==> src/rtl/uart_rx_frame_ctrl.sv <==
// Frame-level controller behind the UART byte receiver.
// Assembles SYNC/CMD/LEN/PAYLOAD/CHK frames, streams payload bytes to an
// external byte RAM, presents checked commands on a valid/ready port and
// raises one-cycle error pulses for every aborted frame.
module uart_rx_frame_ctrl #(
    parameter int unsigned CLK_HZ       = 200_000_000,
    parameter int unsigned BAUD         = 9600,
    parameter int unsigned MAX_LEN      = 64,
    parameter int unsigned AW           = $clog2(MAX_LEN),
    parameter int unsigned TIMEOUT_CLKS = CLK_HZ / BAUD * 20,
    parameter logic [7:0]  SYNC_BYTE    = 8'hA5
) (
    input  logic          clk,
    input  logic          nrst,
    input  logic [7:0]    rx_data,
    input  logic          rx_done,
    input  logic          rx_err,
    output logic          pay_we,
    output logic [AW-1:0] pay_addr,
    output logic [7:0]    pay_wdata,
    output logic          cmd_valid,
    input  logic          cmd_ready,
    output logic [7:0]    cmd_code,
    output logic [7:0]    cmd_len,
    output logic          err_chk,
    output logic          err_len,
    output logic          err_timeout,
    output logic          err_frame,
    output logic          err_overrun,
    output logic          busy
);

    localparam int unsigned TW        = $clog2(TIMEOUT_CLKS + 1);
    localparam logic [7:0]  MAX_LEN_B = 8'(MAX_LEN);

    typedef enum logic [2:0] {
        S_IDLE,
        S_CMD,
        S_LEN,
        S_DATA,
        S_CHK,
        S_HOLD
    } state_t;

    state_t        state;
    state_t        state_next;

    logic [7:0]    sum;
    logic [7:0]    sum_next;
    logic [AW-1:0] idx;
    logic [TW-1:0] tmo_cnt;

    logic          in_frame;
    logic          done_ok;
    logic          is_sync;
    logic          last_byte;
    logic          tmo_hit;

    logic          we_req;
    logic          chk_req;
    logic          len_req;
    logic          tmo_req;
    logic          frame_req;
    logic          ovr_req;

    assign in_frame  = (state == S_CMD) || (state == S_LEN) ||
                       (state == S_DATA) || (state == S_CHK);
    assign done_ok   = rx_done && !rx_err;
    assign is_sync   = done_ok && (rx_data == SYNC_BYTE);
    assign sum_next  = sum + rx_data;
    assign last_byte = (8'(idx) == (cmd_len - 8'd1));
    // The counter reaches TIMEOUT_CLKS-1 on the same edge that registers the
    // pulse, so the hit is detected one count early.
    assign tmo_hit   = in_frame && !rx_err && !rx_done &&
                       (tmo_cnt == TW'(TIMEOUT_CLKS - 2));

    // State register
    always_ff @(posedge clk) begin
        if (!nrst) begin
            state <= S_IDLE;
        end else begin
            state <= state_next;
        end
    end

    // Next-state decode: rx_err beats rx_done beats timeout inside a frame
    always_comb begin
        state_next = state;
        case (state)
            S_IDLE: begin
                if (is_sync) state_next = S_CMD;
            end
            S_CMD: begin
                if (rx_err || tmo_hit) state_next = S_IDLE;
                else if (rx_done)      state_next = S_LEN;
            end
            S_LEN: begin
                if (rx_err || tmo_hit) state_next = S_IDLE;
                else if (rx_done) begin
                    if (rx_data > MAX_LEN_B) state_next = S_IDLE;
                    else if (rx_data == 8'd0) state_next = S_CHK;
                    else state_next = S_DATA;
                end
            end
            S_DATA: begin
                if (rx_err || tmo_hit)        state_next = S_IDLE;
                else if (rx_done && last_byte) state_next = S_CHK;
            end
            S_CHK: begin
                if (rx_err || tmo_hit) state_next = S_IDLE;
                else if (rx_done)      state_next = (sum_next == 8'd0) ? S_HOLD : S_IDLE;
            end
            S_HOLD: begin
                if (cmd_ready) state_next = S_IDLE;
            end
            default: state_next = S_IDLE;
        endcase
    end

    // Output decode: live status plus requests for the registered pulses
    always_comb begin
        cmd_valid = (state == S_HOLD);
        busy      = (state != S_IDLE);
        we_req    = 1'b0;
        chk_req   = 1'b0;
        len_req   = 1'b0;
        tmo_req   = tmo_hit;
        frame_req = in_frame && rx_err;
        ovr_req   = 1'b0;
        case (state)
            S_LEN:   len_req = done_ok && (rx_data > MAX_LEN_B);
            S_DATA:  we_req  = done_ok;
            S_CHK:   chk_req = done_ok && (sum_next != 8'd0);
            S_HOLD:  ovr_req = rx_done;
            default: ;
        endcase
    end

    // Datapath: checksum, command latches, payload index, timeout, pulses
    always_ff @(posedge clk) begin
        if (!nrst) begin
            sum         <= '0;
            idx         <= '0;
            tmo_cnt     <= '0;
            cmd_code    <= '0;
            cmd_len     <= '0;
            pay_we      <= 1'b0;
            pay_addr    <= '0;
            pay_wdata   <= '0;
            err_chk     <= 1'b0;
            err_len     <= 1'b0;
            err_timeout <= 1'b0;
            err_frame   <= 1'b0;
            err_overrun <= 1'b0;
        end else begin
            pay_we      <= we_req;
            err_chk     <= chk_req;
            err_len     <= len_req;
            err_timeout <= tmo_req;
            err_frame   <= frame_req;
            err_overrun <= ovr_req;

            if (we_req) begin
                pay_addr  <= idx;
                pay_wdata <= rx_data;
            end

            if (state == S_IDLE && is_sync) begin
                sum <= '0;
            end else if (done_ok && (state == S_CMD || state == S_LEN || state == S_DATA)) begin
                sum <= sum_next;
            end

            if (state == S_CMD && done_ok) begin
                cmd_code <= rx_data;
            end

            if (state == S_LEN && done_ok && rx_data <= MAX_LEN_B) begin
                cmd_len <= rx_data;
                idx     <= '0;
            end else if (state == S_DATA && done_ok) begin
                idx <= idx + AW'(1);
            end

            if (rx_done || !in_frame) begin
                tmo_cnt <= '0;
            end else begin
                tmo_cnt <= tmo_cnt + TW'(1);
            end
        end
    end

endmodule

==> config.mk <==
export PLATFORM = ihp-sg13g2
export DESIGN_NAME = uart_rx_frame_ctrl
export DESIGN_NICKNAME = d
export VERILOG_FILES = /design/src/rtl/uart_rx_frame_ctrl.sv
export SDC_FILE = /design/constraint.sdc
export NUM_CORES = 1
export LEC_CHECK = 0
export BUFFER_PORTS_ARGS = -buffer_cell sg13g2_buf_4
export CELL_PAD_IN_SITES_DETAIL_PLACEMENT = 1
export CELL_PAD_IN_SITES_GLOBAL_PLACEMENT = 1
export CORE_MARGIN = 20
export CORE_UTILIZATION = 45
export CTS_CLUSTER_SIZE = 8
export DETAILED_ROUTE_END_ITERATION = 7
export PLACE_DENSITY_LB_ADDON = 0.08
export SLEW_MARGIN = 5
export SYNTH_ARGS = -nofsm -noshare
export SYNTH_HDL_FRONTEND = slang
export SYNTH_SLANG_ARGS = --single-unit
==> constraint.sdc <==
create_clock -name clk -period 1.95 [get_ports clk]
set_input_delay 0.195 -clock clk [delete_from_list [all_inputs] [get_ports clk]]
set_output_delay 0.195 -clock clk [all_outputs]
set_load 0.02 [all_outputs]
Word-level counts from Yosys, hierarchy flattened:

Index checks and enable logic that the tools add are counted.
Widths: inputs -> output; s select.

* logic and storage cells: 85
* bits of input ports: 13
* flip-flop bits (word level): 72
* output and inout port bits: 38

* bitwise operators: 1
* reduce and logical (&&, ||, !) cells: 35
* eq/ne operators: 14
* order comparisons: 2
* mux-type cells: 15
* add/sub/neg operators: 4

Operators by type and width (number)
* $mux 3: 13
* $add 19x1->19 const B: 1
* $eq 19x19->1 const B: 1
* $pmux 3 s6: 1
* $logic_not 8->1: 2
* $logic_and 1x1->1: 15
* $ne 3x2->1 const B: 3
* $add 8x8->8: 1
* $eq 6x8->1: 1
* $eq 8x8->1 const B: 1
* $gt 8x7->1 const B: 1
* $le 8x7->1 const B: 1
* $reduce_bool 8->1: 1
* $sub 8x1->8 const B: 1
* $add 6x1->6 const B: 1
* $eq 3x2->1 const B: 2
* $eq 3x3->1 const B: 2
* $reduce_and 2->1: 3
* $reduce_and 6->1: 1
* $reduce_or 2->1: 3
* $logic_or 1x1->1: 5
* $eq 3x1->1 const B: 1
* $logic_not 1->1: 3
* $logic_not 3->1: 1
* other kinds (6): 6

Logic depth before layout (Yosys ltp):

Gate-level depths: netlist (run 1).

* word-level depth: 10
* gate-level depth with buffers: 11
* gate-level depth less buffers: 8

Worst setup path before layout (run 1):

No wires, ideal clock.

* path type: register to register
* from: register cmd_len[0] (netlist name)
* to: register cmd_code[0]
* required time: 1.833 ns
* arrival time: 1.564 ns
* library setup time: 0.117 ns
* stages on the path, launching flop included: 11
* path slack: 0.269 ns
* path buffers: 2
* clock period less this slack: 1.681 ns
* cells stage by stage: dfrbpq_1 -> nor4_2 -> nor2b_1 -> mux2_1 -> or3_1 -> a21o_1 -> buf_4 -> or4_1 -> buf_8 -> mux2_1 -> and2_1

RTL lines
* end signal, assigned: RTL line 175 `cmd_code <= rx_data;`
* end, declared: RTL line 23 `output logic [7:0] cmd_code,`

==> results of run 1 <==
[placed cells by master, fill, tap and decap left out, drive strengths merged]
| cell | synthesis | layout |
|---|---|---|
| o21ai | 14 | 14 |
| nand2 | 47 | 47 |
| and2 | 16 | 16 |
| dfrbpq | 72 | 72 |
| nand4 | 2 | 2 |
| nor2 | 56 | 56 |
| a21oi | 36 | 36 |
| buf | 33 | 94 |
| xnor2 | 21 | 21 |
| nand2b | 32 | 32 |
| inv | 14 | 22 |
| a221oi | 5 | 5 |
| mux2 | 14 | 14 |
| a21o | 5 | 5 |
| and3 | 3 | 3 |
| nor4 | 8 | 8 |
| xor2 | 23 | 23 |
| a22oi | 6 | 6 |
| or2 | 3 | 3 |
| nand3b | 4 | 4 |
| nand3 | 15 | 15 |
| nor3 | 11 | 11 |
| or4 | 3 | 3 |
| and4 | 6 | 6 |
| or3 | 5 | 5 |
| nor2b | 9 | 9 |
| tiehi | 1 | 72 |
[metal layers]
metal	routed length [um]	part of all wire, %
Metal3	6320	42
Metal2	8390	55
Metal5	0	0
Metal4	423	2.8
[cells by family (layout without fill, tap and decap cells)]
| logic type | count (synthesis) | in the layout |
|---|---|---|
| buffers and inverters | 47 | 116 |
| XOR/XNOR | 44 | 44 |
| AND/OR/NAND/NOR | 220 | 220 |
| AO/OA/AOI/OAI | 66 | 66 |
| flip-flops | 72 | 72 |
| multiplexers | 14 | 14 |
| other | 1 | 72 |
[worst max-delay path: cells and delay by family (launching register included)]
kind,cells,cell delay (ns)
multiplexers,2,0.33
flip-flops,1,0.23
AO/OA/AOI/OAI,1,0.16
buffers and inverters,1,0.15
AND/OR/NAND/NOR,5,0.83
[where the power goes]
group          internal (mW)  switching (mW)
Combinational          0.175           0.273
Sequential              2.07          0.0427
Clock                  0.630           0.421
Total                   2.88           0.737
[through the flow]
| step | cell area (um2) | hold slack, ns | util (%) | setup slack, ns |
|---|---|---|---|---|
| 3_3_place_gp | 8570 | 0.295 | 53.4 | 0.147 |
| 5_1_grt | 9000 | 0.0198 | 56.1 | -0.00169 |
| 3_5_place_dp | 8570 | 0.302 | 53.4 | 0.0798 |
| 6_report | 9000 | 0.0396 | 56.1 | 0.124 |
| 4_1_cts | 9000 | 0.0262 | 56.1 | 0.0505 |
| 2_1_floorplan | 8030 | 0.273 | - | 0.269 |
[synth_stat cells (2+ instances only)]
library cell	count	area share, %
sg13g2_a21o_1	5	0.84
sg13g2_a21oi_1	35	4.2
sg13g2_a221oi_1	5	0.97
sg13g2_a22oi_1	6	0.87
sg13g2_and2_1	16	1.9
sg13g2_and3_1	2	0.34
sg13g2_and4_1	5	0.97
sg13g2_buf_1	18	1.7
sg13g2_buf_2	2	0.24
sg13g2_buf_4	9	1.7
sg13g2_buf_8	3	0.94
sg13g2_dfrbpq_1	72	47
sg13g2_inv_1	14	1.0
sg13g2_mux2_1	14	3.4
sg13g2_nand2_1	47	4.5
sg13g2_nand2b_1	32	3.9
sg13g2_nand3_1	15	1.8
sg13g2_nand3b_1	4	0.68
sg13g2_nand4_1	2	0.29
sg13g2_nor2_1	53	5.1
sg13g2_nor2_2	3	0.43
sg13g2_nor2b_1	8	0.97
sg13g2_nor3_1	11	1.3
sg13g2_nor4_1	6	0.87
sg13g2_nor4_2	2	0.58
sg13g2_o21ai_1	14	1.7
sg13g2_or2_1	3	0.36
sg13g2_or3_1	5	0.84
sg13g2_or4_1	3	0.58
sg13g2_xnor2_1	21	4.1
sg13g2_xor2_1	23	4.4
[timing repair]
item / in CTS / in global routing
setup endpoints to repair: 0 / 8
hold buffers: 0 / 0
resized for setup: 0 / 1
[sequential cells by signal, summed over array words and instances (netlist names), 3 cells and up]
signal / count
cmd_len: 8
pay_wdata: 8
cmd_code: 8
idx: 6
tmo_cnt: 19
sum: 8
pay_addr: 6
state: 3
[cell type report]
type,count,area (um2)
Fill cell,1108,7040
Multi-Input combinational cell,344,3510
Sequential cell,72,3530
Clock inverter,8,43.5
Clock buffer,17,392
Timing Repair Buffer,77,933
Inverter,14,76.2
Tie cell,72,523
[path summary, 6_finish.rpt]
check / start / to / slack [ns] / depth (start not counted)
worst max-delay path: cmd_len[0] / cmd_code[1] / 0.12 / 9
worst min-delay path: rx_err / err_frame / 0.04 / 2
worst max register to register: cmd_len[0] / cmd_code[1] / 0.12 / 9
worst min register to register: cmd_len[7] / cmd_len[7] / 0.31 / 2
==> run metrics, run 1 <==
failing checks=max-fanout violations; fraction of the cycle the final worst path needs=93.7%; cell area after synthesis=0.00752 mm2; flip-flop and latch count after synthesis=72; H-tree depth=4; via count=3404; number of design rule violations left after detail routing=0; largest net degree at the start of global routing=17; Core Footprint=0.0160 mm2; Cell Chain, Critical Path=nor4_2 -> nor2b_1 -> mux2_1 -> or3_1 -> a21o_1 -> or4_1 -> buf_2 -> mux2_1 -> and2_1; area of the die=0.0286 mm2; parity-gate share of the synthesized area counting xor and xnor cells=8.50%; Syn-to-layout area delta=19.8%; clock-pin slew on the worst setup and hold paths=0.03 ns; slew at the pin closest to its max-slew limit=0.400 ns; overall die height=169 um; endpoint type of the worst setup path=register; Power, Total=3.61 mW; Clock Latency Late Sink=0.33 ns; routing usage on Metal4=0.192%; vias in the first global route=3615; GRT Total Usage=7.28%; Compound-Gate Fraction of Synth Area=8.78%; Placed Instances=579; remaining antenna violation count after routing=0; Synth Instances=464; first-iteration detailed-routing DRC count=146; worst setup path class=reg -> reg; final period demand of the worst path=1.83 ns; multiplexer share of the synthesized area=3.38%; CP arrival=2.04 ns; cell repeated most along the worst path=sg13g2_mux2_1; sum of overflow across all layers after global routing=0; count of pins on the block boundary=51; number of cell rows=33; Starting Density=46.8%; NumNets Final=611; post-CTS setup repair buffer count=0; Crit path required time=2.16 ns; max-fanout violation count=1; largest driver fanout on the critical path=8; maximum buffer depth of the clock tree=2; cell with the biggest individual delay on the critical path=sg13g2_dfrbpq_1; post-synthesis simple-gate area fraction=26.0%; number of detailed-route iterations in the first pass=4; global-route wire length before repair=23.6 mm; busiest grt layer=Metal2; placed wire-length estimate=12.0 mm; GR Util Metal3=11.0%; Slew HR=84.0%; global-route track usage on Metal2=18.9%; Synth Warn #=1; Routed Wire Length=15.1 mm; outcome=finished, violations left; clock tree from TritonCTS=built; skew final=0.00651 ns; Max Clk Rate=548 MHz; routed wirelength normalized by instance count=25.1 um; number of standard cells in the final layout excluding fillers=604; number of tapcells=0; syn_area_per_cell=16.2 um2; maximum resistive drop on vdd=0.00400 V; number of max-cap violations=0; Synth cell types=37; delay of the slowest cell on the worst path=0.23 ns; average vias per placed instance=5.64; Setup TNS Final=0 ns; final number of setup-violating endpoints=0; final count of hold timing violations=0; sequential cell area fraction in the yosys report=46.9%; max-slew violations=0; width of the die=169 um; leakage power summed over all cells=424 nW; fraction of final layout cells sized beyond drive strength 1=13.1%; antenna violations before repair=0; classification of the worst-slack hold path=in -> reg; critical path startpoint category=register; clock root buffer master=sg13g2_buf_4; Antenna Cells=0; TritonCTS Buffers=17; prevailing post-synth register cell=sg13g2_dfrbpq_1; count of input and output buffers=50; weighted congestion at the end of routability-driven global placement=0.509; largest family of logic cells by synthesized area=simple AND/OR/NAND/NOR gates; total number of clock tree sinks=72; power density relative to cell area=401 mW/mm2
Note: power is estimated with default switching activity, not from simulation.
==> run 2, diff against run 1 <==
--- a/config.mk
+++ b/config.mk
@@ -10,9 +10,12 @@
 export CELL_PAD_IN_SITES_GLOBAL_PLACEMENT = 1
 export CORE_MARGIN = 20
 export CORE_UTILIZATION = 45
+export CTS_BUF_LIST = sg13g2_buf_4 sg13g2_buf_8
 export CTS_CLUSTER_SIZE = 8
 export DETAILED_ROUTE_END_ITERATION = 7
+export GPL_ROUTABILITY_DRIVEN = 0
 export PLACE_DENSITY_LB_ADDON = 0.08
+export RECOVER_POWER = 25
 export SLEW_MARGIN = 5
 export SYNTH_ARGS = -nofsm -noshare
 export SYNTH_HDL_FRONTEND = slang
==> run 2 against run 1 <==
Compared with the run above:
- the run still ends with max-fanout violations unresolved
- routed wire length fell by 0.15%
- clock skew fell by 0.00078 ns
- global-route usage did not move
- register-to-register slack barely moved
- core utilization fell by 1.1 points
- die area did not move
- flip-flop and latch count did not move
- total power fell by 0.32%
- sequential power barely moved
- critical path type unchanged
- largest cell class unchanged
- largest power group unchanged
==> run metrics, run 2 (synthesis gave the netlist of run 1 again) <==
total number of clock tree sinks=72; Crit path required time=2.17 ns; width of the die=169 um; Slew HR=83.3%; crit-path leading delay family=simple AND/OR/NAND/NOR gates; max-slew violations=0; Finished Core Util=55.0%; clock tree from TritonCTS=built; critical path startpoint category=register; Routed Metal3 length=6.33 mm; Routed Wire Length=15.1 mm; H-tree depth=4; slew at the pin closest to its max-slew limit=0.418 ns; Antenna Cells=0; via count=3410; wl on Metal2=8.29 mm; global-route wire length before repair=23.6 mm; delay of the slowest cell on the worst path=0.24 ns; failing checks=max-fanout violations; Syn-to-layout area delta=17.4%; Power, Total=3.60 mW; count of pins on the block boundary=51; leakage power summed over all cells=428 nW; NumNets Final=611; fraction of final layout cells sized beyond drive strength 1=8.94%; Core Footprint=0.0160 mm2; number of cell rows=33; highest layer used for signal routing=Metal4; vias in the first global route=3615; number of detailed-route iterations in the first pass=4; post-CTS setup repair buffer count=0; cell repeated most along the worst path=sg13g2_mux2_1; count of input and output buffers=50; antenna violations before repair=0; outcome=finished, violations left; classification of the worst-slack hold path=in -> reg; max FFs per register=19; launching point of the worst reg2reg path=cmd_len[0]; TritonCTS Buffers=17; number of tapcells=0; final number of setup-violating endpoints=0; Clock Latency Late Sink=0.33 ns; area of the die=0.0286 mm2; first-iteration detailed-routing DRC count=128; final period demand of the worst path=1.83 ns; maximum resistive drop on vdd=0.00462 V; fraction of the cycle the final worst path needs=93.8%; number of filler instances in the final layout=1128; placed wire-length estimate=12.0 mm; routed wire length on Metal4=488 um; Max Clk Rate=547 MHz; Cell Chain, Critical Path=nor4_2 -> nor2b_1 -> mux2_1 -> or3_1 -> a21o_1 -> or4_1 -> buf_2 -> mux2_1 -> and2_1; remaining antenna violation count after routing=0; number of max-cap violations=0; worst setup path start=cmd_len[0]; average vias per placed instance=5.65; max-fanout violation count=1; Starting Density=46.8%; power density relative to cell area=408 mW/mm2; overall die height=169 um; skew final=0.00573 ns; endpoint type of the worst setup path=register; largest net degree at the start of global routing=17; top library cells by usage in the layout, fill and taps aside=sg13g2_dfrbpq_1, sg13g2_tiehi, sg13g2_nor2_1; routed wirelength normalized by instance count=25.0 um; final count of hold timing violations=0; register with the highest flop count=tmo_cnt; clock-pin slew on the worst setup and hold paths=0.03 ns; largest driver fanout on the critical path=8; CP arrival=2.04 ns; worst setup path class=reg -> reg; number of design rule violations left after detail routing=0; GRT Total Usage=7.28%; hold path start=rx_err; maximum buffer depth of the clock tree=2; CP bufs+invs=1; clock root buffer master=sg13g2_buf_4; cell with the biggest individual delay on the critical path=sg13g2_dfrbpq_1; sum of overflow across all layers after global routing=0
[run 2: cell count changes in the layout (fill, tap and decap cells not counted)]
cell / previous run / this run
sg13g2_buf_1: 24 / 49
sg13g2_buf_4: 52 / 27
[run 2: worst paths after layout]
kind / endpoint / slack (ns) / depth (start not counted)
setup / recovery: cmd_code[1] / 0.12 / 9
hold reg to reg: pay_wdata[2] / 0.30 / 2
setup reg to reg: cmd_code[1] / 0.12 / 9
hold / removal: err_frame / 0.04 / 2
[run 2: through the flow]
step | instance area, um2 | setup TNS, ns | setup slack [ns] | cells | hold WS [ns]
after CTS | 9000 | 0 | 0.0505 | 604 | 0.0262
after global routing | 8820 | -0.00162 | -0.00162 | 604 | 0.0198
final | 8820 | 0 | 0.121 | 604 | 0.0399
after floorplan | 8030 | 0 | 0.269 | 535 | 0.273
after global placement | 8570 | 0 | 0.147 | 579 | 0.295
after detailed placement | 8570 | 0 | 0.0798 | 579 | 0.302
[run 2: final cells by class]
type	count	area [um2]	area share [%]
Timing Repair Buffer	77	751	8.51
Clock inverter	8	43.5	0.494
Tie cell	72	523	5.92
Multi-Input combinational cell	344	3510	39.8
Clock buffer	17	392	4.44
Sequential cell	72	3530	40.0
Inverter	14	76.2	0.864
[run 2: per-layer routing]
layer	global-route usage [%]	up-vias
Metal1	-	1805
Metal2	18.9	1543
Metal5	0	-
Metal3	11.0	62
Metal4	0.192	0
[run 2: where the power goes]
| group | internal (mW) | switching, mW |
|---|---|---|
| sequential | 2.07 | 0.0426 |
| combinational | 0.166 | 0.271 |
| clock | 0.630 | 0.421 |
| total | 2.87 | 0.734 |
[run 2: timing repair]
action / 4_1_cts / 5_1_grt
resized for setup: 0 / 1
setup endpoints to repair: 0 / 8
hold buffers: 0 / 0
==> run 3, diff against run 2 <==
--- a/config.mk
+++ b/config.mk
@@ -9,11 +9,10 @@
 export CELL_PAD_IN_SITES_DETAIL_PLACEMENT = 1
 export CELL_PAD_IN_SITES_GLOBAL_PLACEMENT = 1
 export CORE_MARGIN = 20
-export CORE_UTILIZATION = 45
+export CORE_UTILIZATION = 35
 export CTS_BUF_LIST = sg13g2_buf_4 sg13g2_buf_8
 export CTS_CLUSTER_SIZE = 8
 export DETAILED_ROUTE_END_ITERATION = 7
-export GPL_ROUTABILITY_DRIVEN = 0
 export PLACE_DENSITY_LB_ADDON = 0.08
 export RECOVER_POWER = 25
 export SLEW_MARGIN = 5
==> run 3 against run 2 <==
Compared with the run above:
- the flow still finishes with violations (max-fanout violations)
- sequential share of layout area is essentially flat
- clock skew grew 0.0025 ns
- via count shrank 2.6%
- clock power grew 4%
- flip-flop and latch count is the same
- non-clock buffer count is the same
- maximum frequency grew 1.1%
- sequential power is essentially flat
- core utilization shrank 13 points
- highest routed layer unchanged
==> run metrics, run 3 (synthesis gave the netlist of run 1 again) <==
average vias per placed instance=5.50; number of tapcells=0; slew at the pin closest to its max-slew limit=0.445 ns; Finished Core Util=42.1%; skew final=0.00823 ns; H-tree depth=4; total number of clock tree sinks=72; highest layer used for signal routing=Metal4; failing checks=max-fanout violations; terminus of the critical flop-to-flop path=cmd_code[4]; power density relative to cell area=413 mW/mm2; max FFs per register=19; largest net degree at the start of global routing=17; count of pins on the block boundary=51; count of input and output buffers=50; Slew HR=82.3%; clock tree from TritonCTS=built; first-iteration detailed-routing DRC count=129; maximum buffer depth of the clock tree=2; Antenna Cells=0; width of the die=187 um; launching point of the worst reg2reg path=cmd_len[3]; Max Clk Rate=553 MHz; Core Footprint=0.0210 mm2; count of hold buffers inserted by post-cts repair=0; RSZ-0062 raised after global routing=false; Starting Density=35.9%; capture endpoint of the worst hold path=err_frame; number of cell rows=38; top library cells by usage in the layout, fill and taps aside=sg13g2_dfrbpq_1, sg13g2_tiehi, sg13g2_nor2_1; placed wire-length estimate=12.1 mm; largest driver fanout on the critical path=8; classification of the worst-slack hold path=in -> reg; NumNets Final=611; leakage power summed over all cells=739 nW; wl on Metal2=8.63 mm; number of detailed-route iterations in the first pass=4; routed wire length on Metal4=187 um; register with the highest flop count=tmo_cnt; CP arrival=1.92 ns; antenna violations before repair=0; global-route wire length before repair=24.4 mm; Power, Total=3.64 mW; max-fanout violation count=1; area of the die=0.0348 mm2; remaining antenna violation count after routing=0; TritonCTS Buffers=17; Crit path required time=2.06 ns; number of stages on the worst hold path=2; number of cells traversed by the worst register-to-register path=9; Routed Metal3 length=6.79 mm; final period demand of the worst path=1.81 ns; Syn-to-layout area delta=17.3%; hold path start=rx_err; fraction of final layout cells sized beyond drive strength 1=8.61%; maximum resistive drop on vdd=0.00421 V; overall die height=187 um; outcome=finished, violations left; worst setup path class=reg -> reg; minimum setup slack among reg-to-reg paths=0.14 ns; final count of hold timing violations=0; clock root buffer master=sg13g2_buf_8; Routed Wire Length=15.6 mm; weighted congestion at the end of routability-driven global placement=0.476; critical path startpoint category=register; endpoint type of the worst setup path=register; GRT Total Usage=6.35%; sum of overflow across all layers after global routing=0; final number of setup-violating endpoints=0; via count=3323; number of max-cap violations=0; fraction of the cycle the final worst path needs=92.8%; vias in the first global route=3580; number of design rule violations left after detail routing=0; max-slew violations=0; Setup TNS Final=0 ns; Clock Latency Late Sink=0.23 ns; clock-pin slew on the worst setup and hold paths=0.03 ns; routed wirelength normalized by instance count=25.8 um
[run 3: changes by cell type in the layout (fill, tap and decap cells not counted)]
| cell | previous run | this run |
|---|---|---|
| sg13g2_buf_1 | 49 | 52 |
| sg13g2_nor2b_1 | 8 | 7 |
| sg13g2_buf_8 | 16 | 17 |
| sg13g2_buf_4 | 27 | 23 |
| sg13g2_nor2b_2 | 1 | 2 |
[run 3: how the worst max path moves through the flow]
stage,startpoint,slack (ns),end,cells after the start
after floorplan,cmd_len[0],0.27,cmd_code[0],10
after global placement,cmd_len[0],0.13,cmd_code[3],9
after detailed placement,cmd_len[0],0.08,cmd_code[4],9
after CTS,cmd_len[0],0.06,cmd_code[4],9
after global routing,cmd_len[3],0.008,cmd_code[4],9
final,cmd_len[3],0.14,cmd_code[4],9
[run 3: cell type report]
| cell class | count | area (um2) |
|---|---|---|
| multi-input combinational | 344 | 3510 |
| timing repair buffer | 77 | 729 |
| fill | 1506 | 12100 |
| sequential | 72 | 3530 |
| clock buffer | 17 | 401 |
| clock inverter | 8 | 43.5 |
| inverter | 14 | 76.2 |
| tie | 72 | 523 |
[run 3: what timing repair did]
| action | in CTS | in global routing |
|---|---|---|
| setup buffers | 0 | 2 |
| resized for setup | 0 | 2 |
| setup endpoints to repair | 0 | 9 |
[run 3: critical path, cell delays in order, from the launching register on]
cell and delay [ns]:
sg13g2_dfrbpq_1 0.23, sg13g2_nor4_2 0.20, sg13g2_nor2b_2 0.15, sg13g2_mux2_1 0.16
sg13g2_or3_1 0.18, sg13g2_a21o_1 0.17, sg13g2_or4_1 0.22, sg13g2_buf_2 0.15
sg13g2_mux2_1 0.16, sg13g2_and2_1 0.09
[run 3: where the power goes]
group | total (mW) | internal [mW] | switching, mW
Sequential | 2.11 | 2.07 | 0.0398
Combinational | 0.441 | 0.166 | 0.275
Clock | 1.09 | 0.646 | 0.441
Total | 3.64 | 2.89 | 0.756
[run 3: stage by stage]
stage	std cells	instance area (um2)	hold slack (ns)	worst slack, ns
2_1_floorplan	535	8030	0.273	0.269
3_3_place_gp	577	8540	0.296	0.133
3_5_place_dp	577	8540	0.298	0.0768
4_1_cts	602	8990	0.137	0.0598
5_1_grt	604	8810	0.129	0.00838
6_report	604	8810	0.144	0.141
[run 3: per-layer routing]
layer	track usage, %	vias up
Metal5	0	-
Metal4	0	0
Metal3	9.89	29
Metal2	16.2	1491
Metal1	-	1803
